### src/rtl/regfile_wb_arbiter.sv
// Round-robin arbiter sharing the register file write port among NumReq writeback sources.
// Winner is registered into a one-entry output stage; writes to x0 are accepted but never enabled.
module regfile_wb_arbiter #(
   parameter int NumReq   = 2,
   parameter int RegWidth = 32,
   parameter int RegDepth = 32,
   localparam int AW      = $clog2(RegDepth),
   localparam int PW      = $clog2(NumReq)
) (
   input  logic                           clk_i,
   input  logic                           rst_i,
   input  logic                           stall_i,
   input  logic [NumReq-1:0]              req_valid_i,
   input  logic [NumReq-1:0][AW-1:0]      req_addr_i,
   input  logic [NumReq-1:0][RegWidth-1:0] req_data_i,
   output logic [NumReq-1:0]              req_ready_o,
   output logic [AW-1:0]                  rd_addr_o,
   output logic [RegWidth-1:0]            rd_data_o,
   output logic                           rd_write_en_o,
   output logic                           busy_o
);

   logic [PW-1:0]       ptr_q, ptr_d;
   logic [PW-1:0]       win;
   logic                found;
   logic                hs;
   logic [AW-1:0]       addr_q, addr_d;
   logic [RegWidth-1:0] data_q, data_d;
   logic                we_q, we_d;

   // Search starts at ptr_q and wraps at NumReq, not at 2**PW.
   always_comb begin
      int idx;
      idx   = 0;
      win   = '0;
      found = 1'b0;
      for (int k = 0; k < NumReq; k++) begin
         idx = int'(ptr_q) + k;
         if (idx >= NumReq) idx = idx - NumReq;
         if (!found && req_valid_i[PW'(idx)]) begin
            found = 1'b1;
            win   = PW'(idx);
         end
      end
   end

   // Reset gates ready combinationally so nothing handshakes while rst_i is high.
   assign hs = found && !stall_i && !rst_i;

   always_comb begin
      req_ready_o = '0;
      if (hs) req_ready_o[win] = 1'b1;
   end

   always_comb begin
      ptr_d  = ptr_q;
      addr_d = addr_q;
      data_d = data_q;
      we_d   = 1'b0;
      if (hs) begin
         ptr_d  = (win == PW'(NumReq - 1)) ? '0 : win + PW'(1);
         addr_d = req_addr_i[win];
         data_d = req_data_i[win];
         we_d   = (req_addr_i[win] != '0);
      end
   end

   always_ff @(posedge clk_i or posedge rst_i) begin
      if (rst_i) begin
         ptr_q  <= '0;
         addr_q <= '0;
         data_q <= '0;
         we_q   <= 1'b0;
      end else begin
         ptr_q  <= ptr_d;
         addr_q <= addr_d;
         data_q <= data_d;
         we_q   <= we_d;
      end
   end

   assign rd_addr_o     = addr_q;
   assign rd_data_o     = data_q;
   assign rd_write_en_o = we_q;
   assign busy_o        = we_q;

endmodule
### config.mk
export PLATFORM = asap7
export DESIGN_NAME = regfile_wb_arbiter
export DESIGN_NICKNAME = d
export VERILOG_FILES = /design/src/rtl/regfile_wb_arbiter.sv
export SDC_FILE = /design/constraint.sdc
export NUM_CORES = 1
export LEC_CHECK = 0
export BUFFER_PORTS_ARGS = -buffer_cell BUFx4_ASAP7_75t_R
export CORE_ASPECT_RATIO = 0.9
export CORE_MARGIN = 0.75
export CORE_UTILIZATION = 46
export CORNER = TC
export DETAILED_ROUTE_END_ITERATION = 16
export PLACE_DENSITY = 0.81
export REMOVE_ABC_BUFFERS = 1
export SLEW_MARGIN = 20
export SYNTH_ARGS = -nofsm -noshare
export SYNTH_HDL_FRONTEND = slang
export SYNTH_SLANG_ARGS = --single-unit
### constraint.sdc
# times in ps, capacitances in fF
create_clock -name clk_i -period 210 [get_ports clk_i]
set_clock_uncertainty 15 [all_clocks]
set_input_delay 52.5 -clock clk_i [delete_from_list [all_inputs] [get_ports clk_i]]
set_output_delay 52.5 -clock clk_i [all_outputs]
set_load 5 [all_outputs]
After elaboration in Yosys (flattened, before gate mapping)
Cells that the tools add are included.
{"block": "word_totals", "ff_bits": 39, "in_bits": 79, "output_inout_bits": 41, "wordCells": 41}
{"block": "classes", "n_addsub": 4, "n_lt_le_gt_ge": 6, "mux": 19, "n_reduce_logical": 8}
{"operator": "32-bit two-way mux", "count": 2}
{"operator": "1-bit two-way mux", "count": 13}
{"operator": "5-bit two-way mux", "count": 2}
{"operator": "1-bit by 3-bit < comparator with 1-bit output, second input constant", "count": 2}
{"operator": "5-bit nonzero test", "count": 1}
{"operator": "1-bit logical AND", "count": 4}
{"operator": "1-bit zero test", "count": 3}
{"operator": "1-bit by 1-bit adder with 2-bit output, second input constant", "count": 1}
{"operator": "1-bit by 2-bit >= comparator with 1-bit output, second input constant", "count": 1}
{"operator": "2-bit >= comparator, second input constant", "count": 1}
{"operator": "1-bit by 2-bit < comparator with 1-bit output, second input constant", "count": 1}
{"operator": "2-bit two-way mux", "count": 1}
{"operator": "1-bit subtractor, second input constant", "count": 2}
{"operator": "1-bit adder, second input constant", "count": 1}
{"operator": "1-bit demux with 1-bit select", "count": 1}
{"operator": "1-bit >= comparator, second input constant", "count": 1}

Depth between registers and ports, before layout
Gate-level depths: netlist of run 1.
{"block": "logic_depth", "ltp_word": 14, "mapped_depth": 5, "depth_no_buf": 3}

Worst setup path after synthesis of run 1
OpenSTA, ideal clock, no wires.
{"block": "synth_timing", "path_kind": "reg2out", "start": "reg ptr_q", "end": "out req_ready_o[1]", "t_arrival_ps": 165.8, "t_required_ps": 142.5, "slack_ps": -23.3, "stages_incl_launch_ff": 4, "n_path_buf": 1, "path_cell_list": "DFFASRHQNx1 > INVx1 > BUFx2 > AND3x1"}
{"block": "synth_between", "elab_chain_len": 9, "elab_cells_between_ends": 15, "cone_classes": "add/sub: 3; order compare: 4; mux: 7; reduce/logical: 1"}
{"element": "from (decl)", "line": "23", "text": "logic [PW-1:0] ptr_q, ptr_d;"}
{"element": "from (signal assigned)", "line": "75", "text": "ptr_q <= ptr_d;"}
{"element": "1-bit by 1-bit adder with 2-bit output (tied with other cells)", "line": "38", "text": "idx = int'(ptr_q) + k;"}
{"element": "2-bit >= comparator (tied with other cells)", "line": "39", "text": "if (idx >= NumReq) idx = idx - NumReq;"}
{"element": "1-bit two-way mux (on tied branches)", "line": "39, 40"}
{"element": "1-bit two-way mux *", "line": "40", "text": "if (!found && req_valid_i[PW'(idx)]) begin"}
{"element": "1-bit by 2-bit < comparator with 1-bit output (not written as such) / 1-bit >= comparator (equally long branches)", "line": "52", "text": "if (hs) req_ready_o[win] = 1'b1;"}
{"element": "1-bit logical AND (not written as such)", "line": "52"}
{"element": "1-bit two-way mux (not written as such)", "line": "52"}
{"element": "1-bit demux with 1-bit select *", "line": "52"}
{"element": "2-bit two-way mux *", "line": "52"}
{"element": "to (decl)", "line": "16", "text": "output logic [NumReq-1:0] req_ready_o,"}
Mark *: on every way between the ends. The rest lies on a longest branch, timed or not.

Worst setup path in the final report of run 1
{"block": "layout_timing", "start": "reg ptr_q", "end": "out req_ready_o[0]"}
The elaborated chain is that of the path after synthesis.

==> results of run 1 <==
==> stage by stage <==
stage | cells | util | TNS [ps]
3_3_place_gp | 476 | 0.667 | -935
4_1_cts | 507 | 0.729 | -982
3_5_place_dp | 476 | 0.667 | -948
2_1_floorplan | 277 | - | -8256
5_1_grt | 529 | 0.769 | -1945
6_report | 529 | 0.769 | -1423
==> path summary, 6_finish.rpt <==
path                       cells past startpoint      startpoint  slack [ps]              to
max                                            3           ptr_q         -58  req_ready_o[0]
min                                            3  req_data_i[63]          24   rd_data_o[31]
max reg2reg                                    6           ptr_q         -32    rd_addr_o[3]
min reg2reg                                    3    rd_data_o[6]          75    rd_data_o[6]
max in group asynchronous                      4           rst_i         117   rd_data_o[30]
min in group asynchronous                      4           rst_i          33    rd_data_o[2]
==> metal layers <==
metal	GRT usage	wire length [um]	vias to the layer above	part of all wire
M7	0	0	-	0
M6	0	0	0	0
M5	0.0401	57	0	0.057
M4	0.0308	109	66	0.11
M3	0.221	516	283	0.51
M2	0.215	322	1770	0.32
M1	-	-	1289	-
==> tightest hold or removal path, cell delays in order <==
cell	delay [ps]
BUFx4	21
AND3x1	15
OA31x2	22
==> cells by family after synthesis <==
family,count (synthesis),share of synthesized area
AND/OR/NAND/NOR,45,0.104
flip-flops,39,0.385
AO/OA/AOI/OAI,112,0.396
other,1,0.00114
XOR/XNOR,1,0.00418
buffers and inverters,70,0.109
==> Yosys cell counts <==
| library cell | instances | area share |
|---|---|---|
| INVx1 | 40 | 0.046 |
| AND3x1 | 39 | 0.089 |
| DFFASRHQNx1 | 39 | 0.39 |
| AO21x1 | 38 | 0.087 |
| OA21x2 | 37 | 0.098 |
| OA31x2 | 37 | 0.21 |
| BUFx2 | 22 | 0.042 |
| BUFx3 | 4 | 0.0091 |
| BUFx6f | 3 | 0.011 |
| OR3x1 | 2 | 0.0046 |
| OR5x1 | 2 | 0.0061 |
| AND4x1 | 1 | 0.0027 |
| INVx2 | 1 | 0.0015 |
| NOR2x1 | 1 | 0.0023 |
| TIEHIx1 | 1 | 0.0011 |
| XNOR2x2 | 1 | 0.0042 |
==> state kept, by name, indices dropped and copies added, names as in the netlist <==
signal	flops
busy_o	1
rd_data_o	32
rd_addr_o	5
ptr_q	1
==> area by class of cell <==
type | instances | area share
inverter | 41 | 0.0370
tap | 62 | 0.0292
timing repair buffer | 184 | 0.347
clock buffer | 6 | 0.00707
tie | 39 | 0.0276
multi-input combinational | 158 | 0.313
sequential | 39 | 0.239
==> power by group <==
group	internal [mW]	switching (mW)
Clock	0.0292	0.0667
Combinational	0.521	0.380
Sequential	0.280	0.0296
==> cells in the final DEF, fill, tap and decap left out <==
cell          n
NOR2x1        1
OR3x1         2
TIEHIx1      39
BUFx3        49
AO21x1       38
AND4x1        1
XNOR2x2       1
INVx2        34
DFFASRHQNx1  39
BUFx2         6
OA21x2       37
OA31x2       37
OR5x1         2
AND3x1       39
BUFx12f       7
BUFx4        77
BUFx10        1
INVx1         7
BUFx6f       50
==> repair_timing <==
item                                    CTS  global route
setup buffers                            25            18
cloned                                    0             5
gates resized for setup                  98            44
hold buffers                              0             0
endpoints found under the setup margin   79            79
endpoints found under the hold margin     0             0
pin swaps                                 8            12
==> results.yml, run 1 <==
critical_path:
  slowest_stage: "DFFASRHQNx1"
  critical_path_class: "reg2out"
  cp_top_family: "flip-flops"
  cp_max_fo: 3
  max_stage_delay_ps: 75
  critPathLaunchType: "register"
  critPathRequiredTime_ps: 143
  crit_chain: "BUFx3, AND3x1, BUFx6f"
  cp_num_buf_inv: 2
  arrival_ps: 201
  endpoint_kind: "output port"
floorplan:
  rows: 31
  io_pins: 120
  die_area_um2: 113
  die_w_um: 11.1
  initial_utilization: 0.477
  die_height_um: 10.2
  core_area_um2: 80.5
final_layout:
  drive_above_1_share: 0.640
  final_area_um2: 61.9
  n_antenna_cell: 0
  area_growth_pct: 61.1
  nets: 547
  multi_input_area_um2: 19.4
  fillers: 377
  register_area_um2: 14.8
worst_hold_path:
  hold_class: "in2reg"
sta:
  slew_viol_final: 0
  fmax_ghz: 3.73
  whs_ps: 24.3
  fin_crit_ps: 268
  setup_viol: 80
  timing.slew.headroom: 0.790
  rsz0062_at_grt: "true"
  finalCritPeriodShare: 1.28
  worstMarginPinSlew_ps: 67.3
  worst_slack_ps: -58.1
  hold_violations: 0
clock_tree:
  clk_path_buf_depth: 2
  clk_pin_slew_worst_paths_ps: 34
  cts_max_level: 2
  clockRootBuffer: "BUFx2"
  numCtsBuffers: 5
  insertion_delay_ps: 51
  cts.sinks: 39
  cts_tree: "done"
run_status:
  violations: "setup timing"
  status: "finished, violations left"
routing:
  drtIter0Drc: 53
  routedWlPerCell_um: 1.90
  vias_per_cell: 6.44
  firstDrtPassIters: 2
  detail-route-antenna-nets: 0
  num_vias: 3408
  drt-total-wl_um: 1010
  drc_errors: 0
power:
  power.leakage_nw: 52.1
  power_density_mw_per_mm2: 21100
  max-vdd-ir-drop_v: 0.00680
  finalPower_mw: 1.31
global_route:
  gr-usage-all-layers: 0.104
  grt_pass1_wl_um: 1500
  grt_start_max_net_pins: 39
  grt_pass1_vias: 3418
  grt_overflow: 0
synthesis:
  ys_ff_latch: 39
  synthesis.instances: 268
  synth.distinct_cells: 16
  avgSynthCellArea_um2: 0.143
  yosysSeqAreaShare: 0.385
  yosysWarnings: 1
  netlist_area_um2: 38.4
placement:
  gp_congestion: 0.550
  dpl_cell_area_um2: 53.6
  port_buffers: 118
  place_ws_ps: -27.2
  dp_hpwl_um: 672
run:
  maxCapViolations: 0
Note: power is estimated with default switching activity, not from simulation.
==> run 2: changes to the inputs <==
CORE_UTILIZATION = 50   (was 46)
PLACE_DENSITY = 0.84   (was 0.81)
clock period = 300 ps   (was 210 ps; I/O delays follow)
==> run 2 against run 1 <==
Net effect:
- the flow now finishes without violations
- final cell count fell by 9.8%
- flip-flop and latch count stayed put
- power decreased by 45%
- combinational power down 53%
- sequential power down 32%
- register-to-register slack gained 67 ps
==> results.yml, run 2 (synthesized netlist as in run 1, its figures left out) <==
run_status:
  status: "complete, no violations"
sta:
  rsz0062_at_grt: "true"
  whs_ps: 40.0
  finalCritPeriodShare: 0.970
  fmax_ghz: 3.44
  worstMarginPinSlew_ps: 104
  timing.slew.headroom: 0.676
  setup_viol: 0
  slew_viol_final: 0
  hold_violations: 0
  fin_crit_ps: 291
power:
  power_density_mw_per_mm2: 13500
  power.leakage_nw: 39.0
  max-vdd-ir-drop_v: 0.00341
final_layout:
  area_growth_pct: 39.7
  n_antenna_cell: 0
  fillers: 396
  layout_common_cells: "116 x BUFx4, 40 x INVx1, 39 x AND3x1, 39 x DFFASRHQNx1, 39 x TIEHIx1"
  nets: 495
  largest_reg_flops: 32
  post-route-util: 0.721
  drive_above_1_share: 0.518
  final_common_cell: "BUFx4"
routing:
  drc_errors: 0
  drtIter0Drc: 133
  drt-total-wl_um: 864
  routedWlPerCell_um: 1.81
  dr_wl_m3_um: 423
  route.m4.wl_um: 108
  num_vias: 3069
  vias_per_cell: 6.43
  firstDrtPassIters: 2
  drt-m2-wl_um: 284
  detail-route-antenna-nets: 0
floorplan:
  rows: 30
  die_w_um: 10.7
  io_pins: 120
  die_height_um: 9.81
  die_area_um2: 105
  initial_utilization: 0.516
  core_area_um2: 74.4
global_route:
  gr-usage-all-layers: 0.105
  grt_start_max_net_pins: 40
  grt_pass1_vias: 3186
  grt_pass1_wl_um: 1420
  grt_overflow: 0
clock_tree:
  clk_path_buf_depth: 2
  cts.sinks: 39
  clk_pin_slew_worst_paths_ps: 33
  numCtsBuffers: 5
  cts_max_level: 2
  clockRootBuffer: "BUFx2"
  hold_buffers: 0
  insertion_delay_ps: 51
  cts_tree: "done"
run:
  maxCapViolations: 0
critical_path:
  arrival_ps: 201
  cp_max_fo: 4
  cp_top_family: "flip-flops"
  critPathRequiredTime_ps: 210
  crit_chain: "BUFx3, AND3x1, BUFx6f"
  max_stage_delay_ps: 74
  critical_path_class: "reg2out"
  endpoint_kind: "output port"
  critPathLaunchType: "register"
  cp_num_buf_inv: 2
  slowest_stage: "DFFASRHQNx1"
placement:
  dp_hpwl_um: 654
  port_buffers: 118
  gp_congestion: 0.555
worst_hold_path:
  hold_class: "in2async"
[run 2: metal layers]
layer | up-vias | GRT usage | part of all wire
M7 | - | 0 | 0
M5 | 0 | 0.0397 | 0.054
M6 | 0 | 0 | 0
M4 | 69 | 0.0300 | 0.13
M3 | 231 | 0.215 | 0.49
M2 | 1582 | 0.230 | 0.33
M1 | 1187 | - | -
[run 2: final cells by class]
class / instances / area, um2 / area share
multi-input cells: 158 / 19.4 / 0.361
flip-flops and latches: 39 / 14.8 / 0.276
repair buffers: 132 / 13.4 / 0.251
inverters: 41 / 1.81 / 0.0337
well taps: 60 / 1.75 / 0.0326
tie cells: 39 / 1.71 / 0.0318
clock buffers: 8 / 0.787 / 0.0147
[run 2: worst min-delay path: stages]
cell   delay (ps)
BUFx4          23
INVx1          10
BUFx3          33
[run 2: what timing repair did]
item / CTS / global route
pin swaps: 0 / 0
setup endpoints to repair: 1 / 2
gates resized for setup: 0 / 3
setup buffers: 1 / 0
[run 2: path summary, 6_finish.rpt]
check | endpoint | slack [ps] | depth (start not counted) | start
setup reg to reg | rd_data_o[19] | 36 | 4 | ptr_q
setup / recovery | req_ready_o[0] | 9 | 3 | ptr_q
hold / removal | rd_addr_o[2] | 40 | 3 | rst_i
min in group clk_i | rd_data_o[23] | 45 | 3 | req_data_i[23]
hold reg to reg | rd_data_o[18] | 72 | 3 | rd_data_o[18]
max in group asynchronous | rd_data_o[13] | 201 | 3 | rst_i
[run 2: where the power goes]
part | internal (mW) | total [mW] | switching, mW | leakage [nW]
clock network | 0.0425 | 0.0911 | 0.0486 | 0.887
logic | 0.208 | 0.423 | 0.215 | 30.9
registers | 0.196 | 0.210 | 0.0133 | 7.29
[run 2: per-stage QoR]
step                      cell area (um2)  power (mW)  setup WS [ps]  cells  TNS (ps)
after floorplan                      37.7       0.496           -156    277     -4628
after global placement               52.7       0.631           25.8    468         0
after detailed placement             52.7       0.635           21.1    468         0
after CTS                            53.6       0.726           3.54    477         0
after global routing                 53.6       0.747         -0.123    477    -0.123
final                                53.6       0.723           9.09    477         0
==> run 3: changes to the inputs <==
==> constraint.sdc (replaced) <==
# times in ps, capacitances in fF
create_clock -name clk_i -period 300 [get_ports clk_i]
set_clock_uncertainty 15 [all_clocks]
set_input_delay 90 -clock clk_i [delete_from_list [all_inputs] [get_ports clk_i]]
set_output_delay 90 -clock clk_i [all_outputs]
set_load 5 [all_outputs]
==> run 3 against run 2 <==
Net effect:
- the flow now finishes with violations (setup timing)
- combinational power rose by 2%
- sequential power about the same
- critical path depth unchanged
- count of clock-buffer cells in the layout unchanged
==> results.yml, run 3 (synthesized netlist as in run 1, its figures left out) <==
critical_path:
  cp_top_family: "flip-flops"
  max_stage_delay_ps: 75
  critical_path_class: "reg2out"
  cp_max_fo: 3
  critPathRequiredTime_ps: 195
  slowest_stage: "DFFASRHQNx1"
  crit_chain: "INVx1, AND3x1, BUFx6f"
  critPathLaunchType: "register"
  arrival_ps: 203
  cp_num_buf_inv: 2
  endpoint_kind: "output port"
global_route:
  grt_overflow: 0
  grtUsagem2: 0.228
  gr-usage-all-layers: 0.105
  grtUsagem3: 0.218
  grt_pass1_wl_um: 1420
  grt_busiest_layer: "M2"
  grt_pass1_vias: 3187
  use_m4: 0.0284
  grt_start_max_net_pins: 40
routing:
  vias_per_cell: 6.60
  num_vias: 3188
  drtIter0Drc: 96
  detail-route-antenna-nets: 0
  routedWlPerCell_um: 1.82
  firstDrtPassIters: 4
  drt-total-wl_um: 881
  drc_errors: 0
sta:
  finalCritPeriodShare: 1.03
  fmax_ghz: 3.25
  hold_violations: 0
  worst_slack_ps: -7.58
  timing.slew.headroom: 0.634
  fin_crit_ps: 308
  worstMarginPinSlew_ps: 117
  rsz0062_at_grt: "true"
  setup_viol: 2
  fin_tns_setup_ps: -10.5
  slew_viol_final: 0
final_layout:
  fin_cells: 483
  fillers: 389
  area_growth_pct: 41.3
  drive_above_1_share: 0.527
  final_common_cell: "BUFx4"
  layout_common_cells: "115 x BUFx4, 40 x INVx1, 39 x AND3x1, 39 x DFFASRHQNx1, 39 x TIEHIx1"
  n_antenna_cell: 0
  nets: 501
  largest_reg_flops: 32
clock_tree:
  clockRootBuffer: "BUFx2"
  clk_path_buf_depth: 2
  cts.sinks: 39
  cts_tree: "done"
  clk_pin_slew_worst_paths_ps: 36
  insertion_delay_ps: 53
  numCtsBuffers: 5
  hold_buffers: 0
  cts_max_level: 2
power:
  power_density_mw_per_mm2: 13400
  power.leakage_nw: 40.0
  max-vdd-ir-drop_v: 0.00327
floorplan:
  io_pins: 120
  die_area_um2: 105
  initial_utilization: 0.516
  die_height_um: 9.81
  core_area_um2: 74.4
  rows: 30
  die_w_um: 10.7
run_status:
  violations: "setup timing"
  status: "finished, violations left"
run:
  maxCapViolations: 0
placement:
  dp_cells: 469
  gp_congestion: 0.551
  port_buffers: 118
  dp_hpwl_um: 635
worst_hold_path:
  hold_class: "in2async"
==> run 3: cell count changes in the layout (fill, tap and decap cells not counted) <==
cell,previous run,this run
BUFx2,6,7
BUFx3,12,17
BUFx8,2,0
BUFx6f,3,5
NOR2x2,0,1
NOR2x1,1,0
BUFx4,116,115
BUFx10,0,1
==> run 3: worst paths after layout <==
check,from,end,slack (ps),cells after the start
worst min-delay path,rst_i,rd_data_o[8],57,3
min in group clk_i,req_data_i[9],rd_data_o[9],60,3
max in group asynchronous,rst_i,rd_addr_o[1],178,3
worst max register to register,ptr_q,rd_data_o[14],4,6
worst max-delay path,ptr_q,req_ready_o[1],-8,3
worst min register to register,rd_data_o[4],rd_data_o[4],72,3
==> run 3: timing repair <==
action | in CTS | in global routing
gates cloned | 0 | 0
resized for setup | 6 | 0
pin swaps | 1 | 1
endpoints found under the setup margin | 2 | 2
setup buffers | 4 | 2
==> run 3: power by group <==
group          internal (mW)  total [mW]  switching, mW  leakage, nW
sequential             0.196       0.209         0.0127         7.29
combinational          0.214       0.433          0.219         31.9
clock                 0.0374      0.0868         0.0494        0.784
==> run 3: final cells by class <==
cell class              instances  area (um2)  area share
clock buffers                   8       0.714      0.0132
repair buffers                138        14.1       0.259
inverters                      41        1.81      0.0333
well taps                      60        1.75      0.0322
flip-flops and latches         39        14.8       0.273
multi-input cells             158        19.4       0.358
tie cells                      39        1.71      0.0314
==> run 3: metal layers <==
layer | part of all wire | up-vias | wire length (um)
M7 | 0 | - | 0
M6 | 0 | 0 | 0
M5 | 0.047 | 0 | 41
M4 | 0.12 | 63 | 103
M3 | 0.50 | 231 | 442
M2 | 0.33 | 1695 | 293
M1 | - | 1199 | -
==> run 3: tightest hold or removal path, delay by kind of cell <==
family / cells / cell delay (ps)
buf+inv: 3 / 76
==> run 3: metrics by stage <==
step                      worst slack [ps]  hold WS, ps  area (um2)  total power, mW  utilization
after global routing                 -14.1         56.0        54.3            0.752        0.730
final                                -7.58         57.1        54.3            0.729        0.730
after CTS                            -3.40         59.0        54.1            0.723        0.727
after global placement               -16.6         74.3        52.9            0.628        0.711
after floorplan                       -171         76.8        37.7            0.496            -
after detailed placement             -17.1         74.5        52.9            0.634        0.711
